[src/rtl/wb_m_pkg_hdl.sv]
// Shared types for the Wishbone classic-cycle command engine:
// response status codes and the engine state encoding.
package wb_m_pkg_hdl;

   typedef enum logic [1:0] {
      WB_M_OK      = 2'd0,
      WB_M_ERR     = 2'd1,
      WB_M_TIMEOUT = 2'd2
   } wb_m_status_e;

   typedef enum logic [1:0] {
      IDLE = 2'd0,
      BUS  = 2'd1,
      RESP = 2'd2
   } wb_m_eng_state_e;

endpackage

[src/rtl/wb_m_cmd_engine.sv]
// Wishbone B3 classic-cycle master: one bus cycle per accepted command,
// terminated by ack, err or timeout, answered with a tagged response.
module wb_m_cmd_engine
   import wb_m_pkg_hdl::*;
#(
   parameter int ADDR_WIDTH     = 32,
   parameter int DATA_WIDTH     = 16,
   parameter int TIMEOUT_CYCLES = 16
) (
   input  logic                    clk_i,
   input  logic                    rst_i,
   input  logic                    cmd_valid,
   output logic                    cmd_ready,
   input  logic                    cmd_we,
   input  logic [ADDR_WIDTH-1:0]   cmd_addr,
   input  logic [DATA_WIDTH-1:0]   cmd_wdata,
   input  logic [DATA_WIDTH/8-1:0] cmd_sel,
   output logic                    rsp_valid,
   input  logic                    rsp_ready,
   output logic [DATA_WIDTH-1:0]   rsp_rdata,
   output wb_m_status_e            rsp_status,
   output logic                    cyc_o,
   output logic                    stb_o,
   output logic                    we_o,
   output logic [ADDR_WIDTH-1:0]   adr_o,
   output logic [DATA_WIDTH-1:0]   dat_o,
   output logic [DATA_WIDTH/8-1:0] sel_o,
   input  logic [DATA_WIDTH-1:0]   dat_i,
   input  logic                    ack_i,
   input  logic                    err_i,
   output logic                    busy
);

   localparam int SEL_WIDTH = DATA_WIDTH / 8;
   localparam int CNT_WIDTH = $clog2(TIMEOUT_CYCLES + 1);
   localparam logic [CNT_WIDTH-1:0] CNT_LAST = CNT_WIDTH'(TIMEOUT_CYCLES - 1);
   localparam logic [CNT_WIDTH-1:0] CNT_ONE  = CNT_WIDTH'(1);

   wb_m_eng_state_e       r_state,       w_state_next;
   logic [CNT_WIDTH-1:0]  r_cnt,         w_cnt_next;
   logic                  r_cmd_ready,   w_cmd_ready_next;
   logic                  r_busy,        w_busy_next;
   logic                  r_cyc,         w_cyc_next;
   logic                  r_we,          w_we_next;
   logic [ADDR_WIDTH-1:0] r_adr,         w_adr_next;
   logic [DATA_WIDTH-1:0] r_dat,         w_dat_next;
   logic [SEL_WIDTH-1:0]  r_sel,         w_sel_next;
   logic                  r_rsp_valid,   w_rsp_valid_next;
   logic [DATA_WIDTH-1:0] r_rsp_rdata,   w_rsp_rdata_next;
   wb_m_status_e          r_rsp_status,  w_rsp_status_next;

   always_ff @(posedge clk_i) begin
      if (rst_i) begin
         r_state      <= IDLE;
         r_cnt        <= '0;
         r_cmd_ready  <= 1'b1;
         r_busy       <= 1'b0;
         r_cyc        <= 1'b0;
         r_we         <= 1'b0;
         r_adr        <= '0;
         r_dat        <= '0;
         r_sel        <= '0;
         r_rsp_valid  <= 1'b0;
         r_rsp_rdata  <= '0;
         r_rsp_status <= WB_M_OK;
      end else begin
         r_state      <= w_state_next;
         r_cnt        <= w_cnt_next;
         r_cmd_ready  <= w_cmd_ready_next;
         r_busy       <= w_busy_next;
         r_cyc        <= w_cyc_next;
         r_we         <= w_we_next;
         r_adr        <= w_adr_next;
         r_dat        <= w_dat_next;
         r_sel        <= w_sel_next;
         r_rsp_valid  <= w_rsp_valid_next;
         r_rsp_rdata  <= w_rsp_rdata_next;
         r_rsp_status <= w_rsp_status_next;
      end
   end

   always_comb begin
      w_state_next      = r_state;
      w_cnt_next        = r_cnt;
      w_cmd_ready_next  = r_cmd_ready;
      w_busy_next       = r_busy;
      w_cyc_next        = r_cyc;
      w_we_next         = r_we;
      w_adr_next        = r_adr;
      w_dat_next        = r_dat;
      w_sel_next        = r_sel;
      w_rsp_valid_next  = r_rsp_valid;
      w_rsp_rdata_next  = r_rsp_rdata;
      w_rsp_status_next = r_rsp_status;

      case (r_state)
         IDLE: begin
            if (cmd_valid && r_cmd_ready) begin
               w_state_next     = BUS;
               w_cnt_next       = '0;
               w_cmd_ready_next = 1'b0;
               w_busy_next      = 1'b1;
               w_cyc_next       = 1'b1;
               w_we_next        = cmd_we;
               w_adr_next       = cmd_addr;
               w_dat_next       = cmd_we ? cmd_wdata : '0;
               w_sel_next       = cmd_sel;
            end
         end
         BUS: begin
            // err outranks ack, and either outranks a timeout in the same cycle
            if (err_i || ack_i || (r_cnt == CNT_LAST)) begin
               w_state_next     = RESP;
               w_cyc_next       = 1'b0;
               w_rsp_valid_next = 1'b1;
               w_rsp_rdata_next = '0;
               if (err_i) begin
                  w_rsp_status_next = WB_M_ERR;
               end else if (ack_i) begin
                  w_rsp_status_next = WB_M_OK;
                  w_rsp_rdata_next  = r_we ? '0 : dat_i;
               end else begin
                  w_rsp_status_next = WB_M_TIMEOUT;
               end
            end else begin
               w_cnt_next = r_cnt + CNT_ONE;
            end
         end
         RESP: begin
            if (rsp_ready) begin
               w_state_next     = IDLE;
               w_rsp_valid_next = 1'b0;
               w_cmd_ready_next = 1'b1;
               w_busy_next      = 1'b0;
            end
         end
         default: begin
            w_state_next     = IDLE;
            w_cmd_ready_next = 1'b1;
            w_busy_next      = 1'b0;
            w_cyc_next       = 1'b0;
            w_rsp_valid_next = 1'b0;
         end
      endcase
   end

   assign cmd_ready  = r_cmd_ready;
   assign busy       = r_busy;
   assign cyc_o      = r_cyc;
   assign stb_o      = r_cyc;
   assign we_o       = r_we;
   assign adr_o      = r_adr;
   assign dat_o      = r_dat;
   assign sel_o      = r_sel;
   assign rsp_valid  = r_rsp_valid;
   assign rsp_rdata  = r_rsp_rdata;
   assign rsp_status = r_rsp_status;

endmodule

[config.mk]
export PLATFORM = ihp-sg13g2
export DESIGN_NAME = wb_m_cmd_engine
export DESIGN_NICKNAME = d
export VERILOG_FILES = /design/src/rtl/wb_m_pkg_hdl.sv /design/src/rtl/wb_m_cmd_engine.sv
export SDC_FILE = /design/constraint.sdc
export NUM_CORES = 1
export LEC_CHECK = 0
export BUFFER_PORTS_ARGS = -buffer_cell sg13g2_buf_2
export CAP_MARGIN = 20
export CORE_MARGIN = 35
export CORE_UTILIZATION = 49
export CTS_CLUSTER_DIAMETER = 80
export DETAILED_ROUTE_END_ITERATION = 8
export PLACE_DENSITY = 0.86
export RECOVER_POWER = 100
export SYNTH_ARGS = -nofsm -noshare
export SYNTH_HDL_FRONTEND = slang
export SYNTH_SLANG_ARGS = --single-unit
[constraint.sdc]
create_clock -name clk_i -period 1.35 [get_ports clk_i]
set_clock_uncertainty 0.2 [all_clocks]
set_input_delay 0.135 -clock clk_i [delete_from_list [all_inputs] [get_ports clk_i]]
set_output_delay 0.135 -clock clk_i [all_outputs]
set_load 0.01 [all_outputs]
## Yosys cells after proc, flatten, opt, wreduce, memory -nomap -nowiden

Cells that the tools add are included.

| storage, ports and cells | value |
|---|---|
| register bits | 80 |
| input bits | 73 |
| output and inout port bits | 74 |
| logic and storage cells | 58 |

| cells by class | value |
|---|---|
| add/sub/neg operators | 1 |
| equal/unequal tests | 7 |
| muxes and demuxes | 23 |
| bitwise operators | 3 |
| reductions and logical operators | 12 |

Operators with widths:

| operator | count |
|---|---|
| 16-bit two-way mux | 4 |
| 3-bit AND reduction | 5 |
| 1-bit one-hot mux with 3 select lines | 4 |
| 2-bit two-way mux | 5 |
| 5-bit two-way mux | 2 |
| 5-bit one-hot mux with 2 select lines | 1 |
| 2-bit != test (second input constant) | 4 |
| 1-bit two-way mux | 6 |
| 2-bit one-hot mux with 3 select lines | 1 |
| 5-bit by 1-bit adder with 5-bit output (second input constant) | 1 |
| 5-bit by 4-bit == test with 1-bit output (second input constant) | 1 |
| 2-bit AND reduction | 2 |
| 1-bit NOT | 3 |
| 2-bit by 1-bit == test with 1-bit output (second input constant) | 1 |
| 2-bit == test (second input constant) | 1 |
| 2-bit logical NOT | 1 |
| 1-bit logical OR | 2 |
| 2-bit nonzero test | 1 |
| 1-bit logical AND | 1 |

## Logic depth before layout (Yosys ltp)

Gate-level depths: netlist of the first run.

| depth | value |
|---|---|
| word-level depth | 4 |
| depth in mapped cells | 7 |
| mapped depth without buffers | 5 |

## Worst setup path after synthesis of the first run

OpenSTA, ideal clock, no wires.

| timing | value |
|---|---|
| path kind | register -> register |
| start point | reg r_cnt[0] |
| end point | reg r_rsp_rdata[1] (netlist: rsp_rdata[1]) |
| setup time | 0.127 ns |
| arrival time | 0.868 ns |
| required time | 1.023 ns |
| slack | 0.155 ns |
| cell stages (with the launch flop) | 7 |
| path buffers | 1 |
| period minus slack after synthesis | 1.195 ns |
| cell sequence | dfrbpq_1 > nand4_1 > nand2b_2 > a21oi_2 > buf_8 > nand3_1 > o21ai_1 |

| between the ends | value |
|---|---|
| cells in the longest elaborated chain, start to end | 3 |

RTL lines:

| element | RTL line | RTL |
|---|---|---|
| start: declaration | wb_m_cmd_engine.sv:40 | `logic [CNT_WIDTH-1:0] r_cnt, w_cnt_next;` |
| start signal: assignment | wb_m_cmd_engine.sv:68 | `r_cnt <= w_cnt_next;` |
| 5-bit by 4-bit == test with 1-bit output | wb_m_cmd_engine.sv:112 | `if (err_i \|\| ack_i \|\| (r_cnt == CNT_LAST)) begin` |
| 1-bit logical OR | wb_m_cmd_engine.sv:112 |  |
| 2-bit AND reduction (no source line) | -- |  |
| end signal: assignment | wb_m_cmd_engine.sv:77 | `r_rsp_rdata <= w_rsp_rdata_next;` |
| end: declaration | wb_m_cmd_engine.sv:49 | `logic [DATA_WIDTH-1:0] r_rsp_rdata, w_rsp_rdata_next;` |

Every way passes these cells.
A chain may end at the register's enable or synchronous reset.

## Worst setup path in the final report of the first run

| timing | value |
|---|---|
| start point | reg r_cnt[3] |
| end point | reg r_rsp_rdata[7] (netlist: rsp_rdata[7]) |

The elaborated chain is that of the path after synthesis.

==> metrics.md, run 1 <==
| Metric | Value |
|---|---|
| Logic pwr share | 0.118 |
| Max IR drop VDD | 7.89 mV |
| Root buf cell | buf_4 |
| Core Box Area | 12300 sq um |
| Placed instance area | 8220 sq um |
| H-tree depth | 4 |
| Critical Path RT | 1.35 ns |
| Top_reg_cell synth | dfrbpq_1 |
| WHS | 0.0927 ns |
| Synth top area share | 0.632 |
| TNS Setup | -0.199 ns |
| Achievable Freq | 0.718 GHz |
| GP Congestion | approximately 0.57 |
| CTS Sinks | 80 |
| Final Cycle Share | 1.03 |
| Number of fill cells | 472 |
| Crit path kind | reg -> reg |
| Critical path arrival | 1.39 ns |
| Antenna cells | 0 |
| Global-route wire length before repair | 28.2 mm |
| Sequential share of the synthesized area | 0.632 |
| Most instantiated cells after synthesis | nand2_1, dfrbpq_1, a21oi_1, o21ai_1, inv_1 |
| Antenna-violating nets left | 0 |
| Hpwl dp | between 10 and 15 mm |
| Leak | roughly 240 nW |
| Starting Density | 0.503 |
| Chip height | about 180 um |
| Net Sw Power | 979 uW |
| Tap Count | 0 |
| Fin area | 9840 sq um |
| Hold Path Stages | 2 |
| Slew Limit Fails | 0 |
| Final Hold Fails | 0 |
| Area Overhead vs Synth | 58.8% |
| Setup crit end kind | flop |
| Mean Syn Cell Area | 18.0 sq um |
| Die Span X | approximately 180 um |
| Status | complete, but fails checks |
| Worst Tran Pin Value | 0.404 ns |
| TritonCTS clock tree | done |
| Ratio of cells with drive above 1 in the final layout | 0.179 |
| Failing checks | max-fanout violations, negative setup slack |
| Clk buf depth | 2 |
| Crit start category | flop |
| Ports | about 150 |
| Pin count of the biggest net entering global routing | 17 |
| R2R cell count | 7 |
| Pins over their fanout limit | 1 |
| CP Max Fanout | 5 |
| Router iterations before antenna repair | 5 |
| Relative slew margins | 0.839 |
| Post-synth top area cell | dfrbpq_1 |
| Cells after Synth | 345 |
| Power density cells | 564 nW/um^2 |
| Remaining global-route overflow | 0 |
| CTS Buf Count | 17 |
| Vias in the first global route | 3656 |
| Fin crit period | around 1.4 ns |
| Drt initial violations | 313 |
| Seq pwr share | 0.613 |
| Total Wirelength | 20.8 mm |
| Maxcap violations | 0 |
| Area of the mapped netlist | 6200 sq um |
| Initial antenna violation count | 0 |
| Seq cells post-synth | 80 |
| Drt via density | 5.64 |
| Clock latency on the worst-skew pair | 0.33 ns |
| Cells after DPL | 591 |
| Clock network power share | 0.270 |
| Rows | 29 |
| Slack of the critical path | -0.0427 ns |
| Clock-pin slew on the worst setup and hold paths | around 0.030 ns |
| IO buf count | 146 |
| Setup Viol. Count Final | 11 |
| Syn. warnings | 1 |
| Post-synthesis cell type count | 27 |
| Internal power | 4.57 mW |
| Worst min-delay path category | reg -> reg |
| Global Route Usage Sum | 0.0778 |
| Routed wire length per instance | 30.3 um |
| Synth top area cells | dfrbpq_1, nand2_1, a21oi_1 |
| Switching portion of total power | 0.176 |
| Final cell count without fillers | 687 |
| DRC Markers | 0 |
| Full die area | 33300 sq um |
| Routed via count | just under 4000 |
| Most frequent cell after synthesis | nand2_1 |
| Final #Nets | between 700 and 800 |
-- cell type report --
type / count / area, sq um / share of cell area
clock buffers: 17 / 392 / 0.0398
multi-input cells: 221 / 1940 / 0.197
flip-flops and latches: 80 / 3930 / 0.399
tie cells: 80 / 581 / 0.0590
repair buffers: 269 / 2890 / 0.294
inverters: 20 / 111 / 0.0112
-- sequential cells by signal (all words and copies together), names as in the netlist --
| name | cells |
|---|---|
| r_cnt | 5 |
| cmd_ready | 1 |
| rsp_valid | 1 |
| rsp_rdata | 16 |
| adr_o | 32 |
| cyc_o | 1 |
| sel_o | 2 |
| dat_o | 16 |
| r_state | 2 |
| we_o | 1 |
| busy | 1 |
| rsp_status | 2 |
-- per-layer routing --
layer / wire length (um) / part of all wire / global-route usage / vias to the layer above
Metal5: 8 / 0.00038 / 0 / -
Metal4: 1590 / 0.077 / 0.00325 / 2
Metal3: 7600 / 0.37 / 0.101 / 237
Metal2: 11600 / 0.56 / 0.220 / 1809
Metal1: - / - / - / 1826
-- power groups by stage --
| stage | Clock [mW] | Combinational, mW | Sequential (mW) |
|---|---|---|---|
| floorplan | 0 | 0.206 | 3.44 |
| global placement | 0 | 0.456 | 3.42 |
| detailed placement | 0 | 0.467 | 3.43 |
| CTS | 1.50 | 0.609 | 3.40 |
| global route | 1.59 | 0.705 | 3.41 |
| finish | 1.50 | 0.653 | 3.40 |
-- critical path: stages (launching register included) --
cell and delay, ns:
dfrbpq_2 0.20, nand4_1 0.18, nand2b_2 0.17, a21oi_2 0.13
buf_2 0.12, buf_8 0.08, nand3_1 0.10, o21ai_1 0.07
-- logic make-up (layout without fill, tap and decap cells) --
family / Yosys count / in the layout / synth area share
xor gates and xnor gates: 2 / 2 / 0.00468
AOI/OAI and AO/OA: 85 / 85 / 0.132
other: 1 / 80 / 0.00117
buffers and inverters: 43 / 306 / 0.0565
and+or+nand+nor: 134 / 134 / 0.174
DFF: 80 / 80 / 0.632
-- final timing paths --
| kind | start | to | slack (ns) |
|---|---|---|---|
| worst max-delay path | r_cnt[3] | rsp_rdata[7] | -0.04 |
| worst min-delay path | rsp_rdata[3] | rsp_rdata[3] | 0.09 |
| worst max register to register | r_cnt[3] | rsp_rdata[7] | -0.04 |
| worst min register to register | rsp_rdata[3] | rsp_rdata[3] | 0.09 |
-- per-stage QoR --
stage                util  power (mW)  worst slack [ns]
global placement    0.667        3.88            0.0631
floorplan               -        3.65             0.155
global route        0.799        5.71           -0.0968
detailed placement  0.667        3.90           -0.0244
CTS                 0.797        5.51           0.00336
finish              0.799        5.55           -0.0427
-- what timing repair did --
action                                 4_1_cts  5_1_grt
setup endpoints to repair                   13       71
resized for setup                            3       29
setup buffers                                1        6
pin swaps                                    1        4
endpoints found under the hold margin       76        0
hold buffers                                73        0
-- placed cells by master, fill, tap and decap left out --
cell | synthesis | final
a21oi_2 | 1 | 2
a21o_1 | 2 | 2
nor2_2 | 1 | 3
buf_4 | 2 | 8
a22oi_1 | 18 | 18
nor4_2 | 1 | 1
and2_1 | 4 | 4
and3_1 | 1 | 1
dfrbpq_1 | 80 | 76
or4_1 | 1 | 1
nor2_1 | 10 | 8
buf_8 | 3 | 21
inv_1 | 20 | 19
xnor2_1 | 2 | 2
dlygate4sd3_1 | 0 | 73
o21ai_1 | 22 | 22
inv_2 | 0 | 1
nand3b_1 | 1 | 1
buf_2 | 6 | 81
nand2_1 | 87 | 87
nor2b_1 | 2 | 2
tiehi | 1 | 80
nand2b_1 | 3 | 2
nand2b_2 | 1 | 2
nor3_1 | 2 | 2
buf_1 | 12 | 103
a21oi_1 | 42 | 41
dfrbpq_2 | 0 | 4
nand4_1 | 2 | 2
nand3_1 | 18 | 18
(Power assumes the default switching activity.)
==> run 2, diff against run 1 <==
--- a/config.mk
+++ b/config.mk
@@ -7,6 +7,7 @@
 export LEC_CHECK = 0
 export BUFFER_PORTS_ARGS = -buffer_cell sg13g2_buf_2
 export CAP_MARGIN = 20
+export CORE_ASPECT_RATIO = 1.4
 export CORE_MARGIN = 35
 export CORE_UTILIZATION = 49
 export CTS_CLUSTER_DIAMETER = 80
==> run 2 against run 1 <==
- the flow still finishes with violations (max-fanout violations, negative setup slack)
- clock power is essentially flat
- die area rose by 0.67%
- non-clock buffer count fell by 5
- via count fell by 1.4%
- sequential cell count did not move
- highest routed layer is now Metal4
- first-iteration DRC count up 8.3%
- cell area fell by 1.3%
- critical endpoint is now adr_o[9]
- combinational power decreased by 2%
- critical path depth is 1 higher
==> metrics.md, run 2 (synthesis results as in run 1) <==
| Metric | Value |
|---|---|
| TritonCTS clock tree | done |
| Drt initial violations | 339 (+8.3%) |
| Ratio of cells with drive above 1 in the final layout | 0.180 (+0.00131) |
| Clock-pin slew on the worst setup and hold paths | 0.03 ns (about the same) |
| Area Overhead vs Synth | 56.8% |
| Setup crit end kind | flop |
| Router iterations before antenna repair | 4 (-1) |
| Die Span X | 165 um (-9.5%) |
| CP Max Fanout | 8 (+3) |
| Routed wire length per instance | 31.6 um (+4.2%) |
| Starting Density | 0.510 (+0.00661) |
| CTS Sinks | 80 (unchanged) |
| Full die area | 33500 sq um (+0.67%) |
| Pins over their fanout limit | 1 (unchanged) |
| Ports | 147 (unchanged) |
| Maxcap violations | 0 (unchanged) |
| Critical Path RT | 1.36 ns (about the same) |
| Final Hold Fails | 0 (unchanged) |
| Metal3 Routed Length | 9.20 mm (+21%) |
| Hpwl dp | 14.4 mm (+4.1%) |
| Fin area | 9720 sq um (-1.3%) |
| Critical path arrival | 1.36 ns (-0.03 ns) |
| Worst Tran Pin Value | 0.196 ns (-0.208 ns) |
| Largest register FFs | 32 (unchanged) |
| GP Congestion | 0.614 (+7.4%) |
| Leak | 236 nW (-1.6%) |
| Rows | 34 (+17%) |
| Chip height | 203 um (+11%) |
| Failing checks | max-fanout violations, negative setup slack |
| CTS Buf Count | 17 (unchanged) |
| Most frequent cells in the layout | buf_2, buf_1, nand2_1 |
| Root buf cell | buf_4 |
| Tap Count | 0 (unchanged) |
| Achievable Freq | 0.738 GHz (+2.8%) |
| Slew Limit Fails | 0 (unchanged) |
| Initial antenna violation count | 0 (unchanged) |
| Antenna cells | 0 (unchanged) |
| Drt via density | 5.60 (-0.72%) |
| Placed instance area | 8200 sq um (-0.15%) |
| Core Box Area | 12200 sq um (-1.3%) |
| H-tree depth | 4 (unchanged) |
| Power density cells | 570 nW/um^2 (+1.1%) |
| DRC Markers | 0 (unchanged) |
| Pin count of the biggest net entering global routing | 17 (unchanged) |
| Total Wirelength | 21.5 mm (+3.4%) |
| Remaining global-route overflow | 0 (unchanged) |
| Status | complete, but fails checks |
| Final #Nets | 757 (-0.66%) |
| Vias in the first global route | 3626 (-0.82%) |
| Slack of the critical path | -0.00502 ns (+0.0376 ns) |
| Crit start category | primary input |
| Global Route Usage Sum | 0.0841 (+0.00629) |
| Antenna-violating nets left | 0 (unchanged) |
| Routed via count | 3818 (-1.4%) |
| RSZ-0062 raised after global routing | true |
| Global-route wire length before repair | 29.8 mm (+5.6%) |
| Clock latency on the worst-skew pair | 0.34 ns (about the same) |
| Setup Viol. Count Final | 1 (-10) |
| Final Cycle Share | 1.00 (-0.0279) |
| Metal2 Wirelength | 11.4 mm (-1.8%) |
| IO buf count | 146 (unchanged) |
| Clk buf depth | 2 (unchanged) |
| Post-place setup slack | 0.0452 ns (+0.0696 ns) |
| Fin crit period | 1.36 ns (-0.0376 ns) |
| Relative slew margins | 0.922 (+0.0830) |
| Crit path kind | in -> reg |
| Max IR drop VDD | 3.63 mV (-54%) |
| Metal4 Wirelength | 929 um (-42%) |
| Worst min-delay path category | reg -> reg |
## run 2: cell count changes in the layout (fill, tap and decap cells not counted), sizes merged
cell	before	now
buf	213	209
dlygate4sd3	73	72
## run 2: layout make-up
class                           count  area [sq um]
Multi-Input combinational cell    221          1930
Tie cell                           80           581
Inverter                           20           109
Fill cell                         458          2440
Clock buffer                       17           392
Sequential cell                    80          3920
Timing Repair Buffer              264          2780
## run 2: layer usage
layer   part of all wire  track usage
Metal5                 0            0
Metal4             0.043     0.000522
Metal3              0.43        0.122
Metal2              0.53        0.223
## run 2: final timing paths
| path | endpoint | from | depth (start not counted) | slack, ns |
|---|---|---|---|---|
| max | adr_o[9] | cmd_valid | 8 | -0.005 |
| min | rsp_rdata[5] | rsp_rdata[5] | 2 | 0.1 |
| max reg2reg | adr_o[9] | r_state[0] | 6 | 0.02 |
| min reg2reg | rsp_rdata[5] | rsp_rdata[5] | 2 | 0.1 |
## run 2: critical path: stages
cell	delay, ns
dlygate4sd3_1	0.36
buf_2	0.08
nand3b_1	0.14
nor2_2	0.15
buf_2	0.15
buf_2	0.15
nand2_1	0.10
a21oi_1	0.09
## run 2: timing repair
| action | CTS | global route |
|---|---|---|
| setup buffers | 0 | 1 |
| gates resized for setup | 0 | 20 |
| endpoints found under the setup margin | 0 | 54 |
| hold buffers | 73 | 0 |
| endpoints found under the hold margin | 79 | 0 |
## run 2: power breakdown
group          internal [mW]  switching (mW)
logic                  0.304           0.334
registers               3.35          0.0440
clock network          0.893           0.609
total                   4.55           0.987
## run 2: stage by stage
| step | setup TNS, ns | utilization | power [mW] | std cells | hold slack (ns) |
|---|---|---|---|---|---|
| floorplan | 0 | - | 3.65 | 424 | 0.0338 |
| global placement | 0 | 0.675 | 3.87 | 592 | 0.0825 |
| detailed placement | 0 | 0.675 | 3.90 | 592 | 0.0881 |
| CTS | 0 | 0.805 | 5.51 | 682 | 0.0976 |
| global route | -0.577 | 0.799 | 5.69 | 682 | 0.109 |
| finish | -0.00502 | 0.799 | 5.54 | 682 | 0.0969 |
==> run 3, diff against run 2 <==
--- a/config.mk
+++ b/config.mk
@@ -6,10 +6,11 @@
 export NUM_CORES = 1
 export LEC_CHECK = 0
 export BUFFER_PORTS_ARGS = -buffer_cell sg13g2_buf_2
-export CAP_MARGIN = 20
-export CORE_ASPECT_RATIO = 1.4
+export CAP_MARGIN = 40
+export CELL_PAD_IN_SITES_DETAIL_PLACEMENT = 1
+export CELL_PAD_IN_SITES_GLOBAL_PLACEMENT = 2
 export CORE_MARGIN = 35
-export CORE_UTILIZATION = 49
+export CORE_UTILIZATION = 31
 export CTS_CLUSTER_DIAMETER = 80
 export DETAILED_ROUTE_END_ITERATION = 8
 export PLACE_DENSITY = 0.86
==> run 3 against run 2 <==
- the flow still finishes with violations (max-fanout violations, negative setup slack)
- maximum frequency down 3.5%
- die area up 33%
- hold slack worse by 0.0027 ns
- setup slack worse by 0.049 ns
- sequential share of layout area down 2.5 points
- first-iteration DRC count down 53%
- highest routed layer unchanged
==> metrics.md, run 3 (synthesis results as in run 1) <==
| Metric | Value |
|---|---|
| Global Route Usage Sum | 0.0595 (-0.0246) |
| Critical path arrival | 1.37 ns (about the same) |
| Commonest non-fill, non-tap cell in the layout | buf_1 |
| Full die area | 44700 sq um (+33%) |
| Leak | 558 nW (+140%) |
| Clock-pin slew on the worst setup and hold paths | 0.03 ns (about the same) |
| Die Span X | 211 um (+28%) |
| Maxcap violations | 0 (unchanged) |
| Crit start category | flop |
| Final #Nets | 782 (+3.3%) |
| Number of fill cells | 1307 (+190%) |
| Final Cycle Share | 1.04 (+0.0359) |
| Status | complete, but fails checks |
| Most used cell, CP | buf_1 |
| Slew Limit Fails | 0 (unchanged) |
| RSZ-0062 raised after global routing | true |
| Setup crit end kind | flop |
| Antenna-violating nets left | 0 (unchanged) |
| Max IR drop VDD | 12.7 mV (+250%) |
| GRT busiest layer | Metal2 |
| Drt via density | 4.91 (-12%) |
| Worst Tran Pin Value | 0.191 ns (-0.00535 ns) |
| Setup Viol. Count Final | 1 (unchanged) |
| Final Hold Fails | 0 (unchanged) |
| CTS Buf Count | 17 (unchanged) |
| Grt Metal3 use | 0.0965 (-0.0252) |
| Initial antenna violation count | 0 (unchanged) |
| Tap Count | 0 (unchanged) |
| Remaining global-route overflow | 0 (unchanged) |
| Worst min-delay path category | reg -> reg |
| Pins over their fanout limit | 1 (unchanged) |
| Largest register FFs | 32 (unchanged) |
| Rows | 36 (+5.9%) |
| Fin crit period | 1.40 ns (+0.0485 ns) |
| Slowest cell on crit path | dfrbpq_2 |
| Ratio of cells with drive above 1 in the final layout | 0.182 (+0.00211) |
| Final cell count without fillers | 707 (+3.7%) |
| GP Congestion | 0.579 (-5.7%) |
| Achievable Freq | 0.712 GHz (-3.5%) |
| Clk buf depth | 2 (unchanged) |
| FF+latch area | 3920 sq um (+0.14%) |
| Metal4 usage | 0 (-0.000522) |
| Starting Density | 0.323 (-0.187) |
| Antenna cells | 0 (unchanged) |
| Cell family with most CP delay | buffers and inverters |
| Crit path cell chain | nand4_1 -> buf_1 -> buf_1 -> buf_1 -> buf_1 -> buf_1 -> buf_1 -> buf_1 -> buf_1 -> o21ai_1 -> nor3_1 |
| CP Buf/Inv Count | 8 (+4) |
| Critical Path RT | 1.32 ns (-0.04 ns) |
| Failing checks | max-fanout violations, negative setup slack |
| Fin util | 0.540 (-0.259) |
| Placed instance area | 8260 sq um (+0.69%) |
| Cells after DPL | 597 (+0.84%) |
| DRC Markers | 0 (unchanged) |
| Routed wire length per instance | 28.9 um (-8.4%) |
| Global-route wire length before repair | 29.1 mm (-2.4%) |
| IO buf count | 146 (unchanged) |
| H-tree depth | 4 (unchanged) |
| Ports | 147 (unchanged) |
| Critical path's largest stage delay | 0.19 ns (-0.17 ns) |
| Clock latency on the worst-skew pair | 0.30 ns (-0.04 ns) |
| Vias in the first global route | 3758 (+3.6%) |
| Area of the multi-input gates | 1950 sq um (+0.84%) |
| CP Max Fanout | 3 (-5) |
| Crit path kind | reg -> reg |
| Root buf cell | buf_8 |
| TritonCTS clock tree | done |
| Metal2 Resource Use GR | 0.146 (-0.0770) |
| Hpwl dp | 15.5 mm (+7.7%) |
| Drt initial violations | 158 (-53%) |
| Chip height | 211 um (+4.1%) |
| Slack of the critical path | -0.0535 ns (-0.0485 ns) |
| Pin count of the biggest net entering global routing | 17 (unchanged) |
| Fin area | 10400 sq um (+6.8%) |
| Most frequent cells in the layout | buf_1, nand2_1, buf_2 |
| Total Wirelength | 20.4 mm (-5.0%) |
| Core Box Area | 19200 sq um (+58%) |
| Relative slew margins | 0.924 (+0.00213) |
| Area Overhead vs Synth | 67.4% |
| CTS Sinks | 80 (unchanged) |
| WHS | 0.0942 ns (-0.00271 ns) |
| Power density cells | 636 nW/um^2 (+11%) |
| Routed via count | 3471 (-9.1%) |
| Router iterations before antenna repair | 4 (unchanged) |
==> run 3: per-stage QoR <==
stage,TNS (ns),total power [mW],setup WS [ns]
finish,-0.0535,6.59,-0.0535
global route,-0.102,6.82,-0.0995
CTS,0,6.63,0.00886
detailed placement,-0.777,3.92,-0.129
global placement,0,3.90,0.0576
floorplan,0,3.65,0.155
==> run 3: layer usage <==
layer / vias up / routed length, um
Metal3: 43 / 9010
Metal5: - / 0
Metal4: 0 / 318
Metal1: 1862 / -
Metal2: 1566 / 11100
==> run 3: area by class of cell <==
type | instances | share of cell area
inverter | 20 | 0.0105
sequential | 80 | 0.378
timing repair buffer | 289 | 0.295
multi-input combinational | 221 | 0.188
tie | 80 | 0.0560
clock buffer | 17 | 0.0722
==> run 3: worst paths after layout <==
kind	from	end	slack [ns]	cells after the start
max	r_cnt[3]	r_cnt[4]	-0.05	11
min	adr_o[18]	adr_o[18]	0.09	2
max reg2reg	r_cnt[3]	r_cnt[4]	-0.05	11
min reg2reg	adr_o[18]	adr_o[18]	0.09	2
==> run 3: worst min-delay path: stages (launching register included) <==
cell and delay (ns):
dfrbpq_1 0.17, nand2_1 0.03, a21oi_1 0.05
==> run 3: power by group <==
| part | switching [mW] | internal, mW | total, mW |
|---|---|---|---|
| logic | 0.318 | 0.339 | 0.657 |
| clock network | 0.763 | 1.77 | 2.53 |
| registers | 0.0406 | 3.36 | 3.40 |
| total | 1.12 | 5.47 | 6.59 |
==> run 3: timing repair <==
| item | 4_1_cts | 5_1_grt |
|---|---|---|
| resized for setup | 4 | 30 |
| hold endpoints to repair | 74 | 0 |
| pin swaps | 0 | 10 |
| cloned | 0 | 0 |
| setup buffers | 1 | 21 |
| endpoints found under the setup margin | 17 | 63 |
| hold buffers | 72 | 0 |
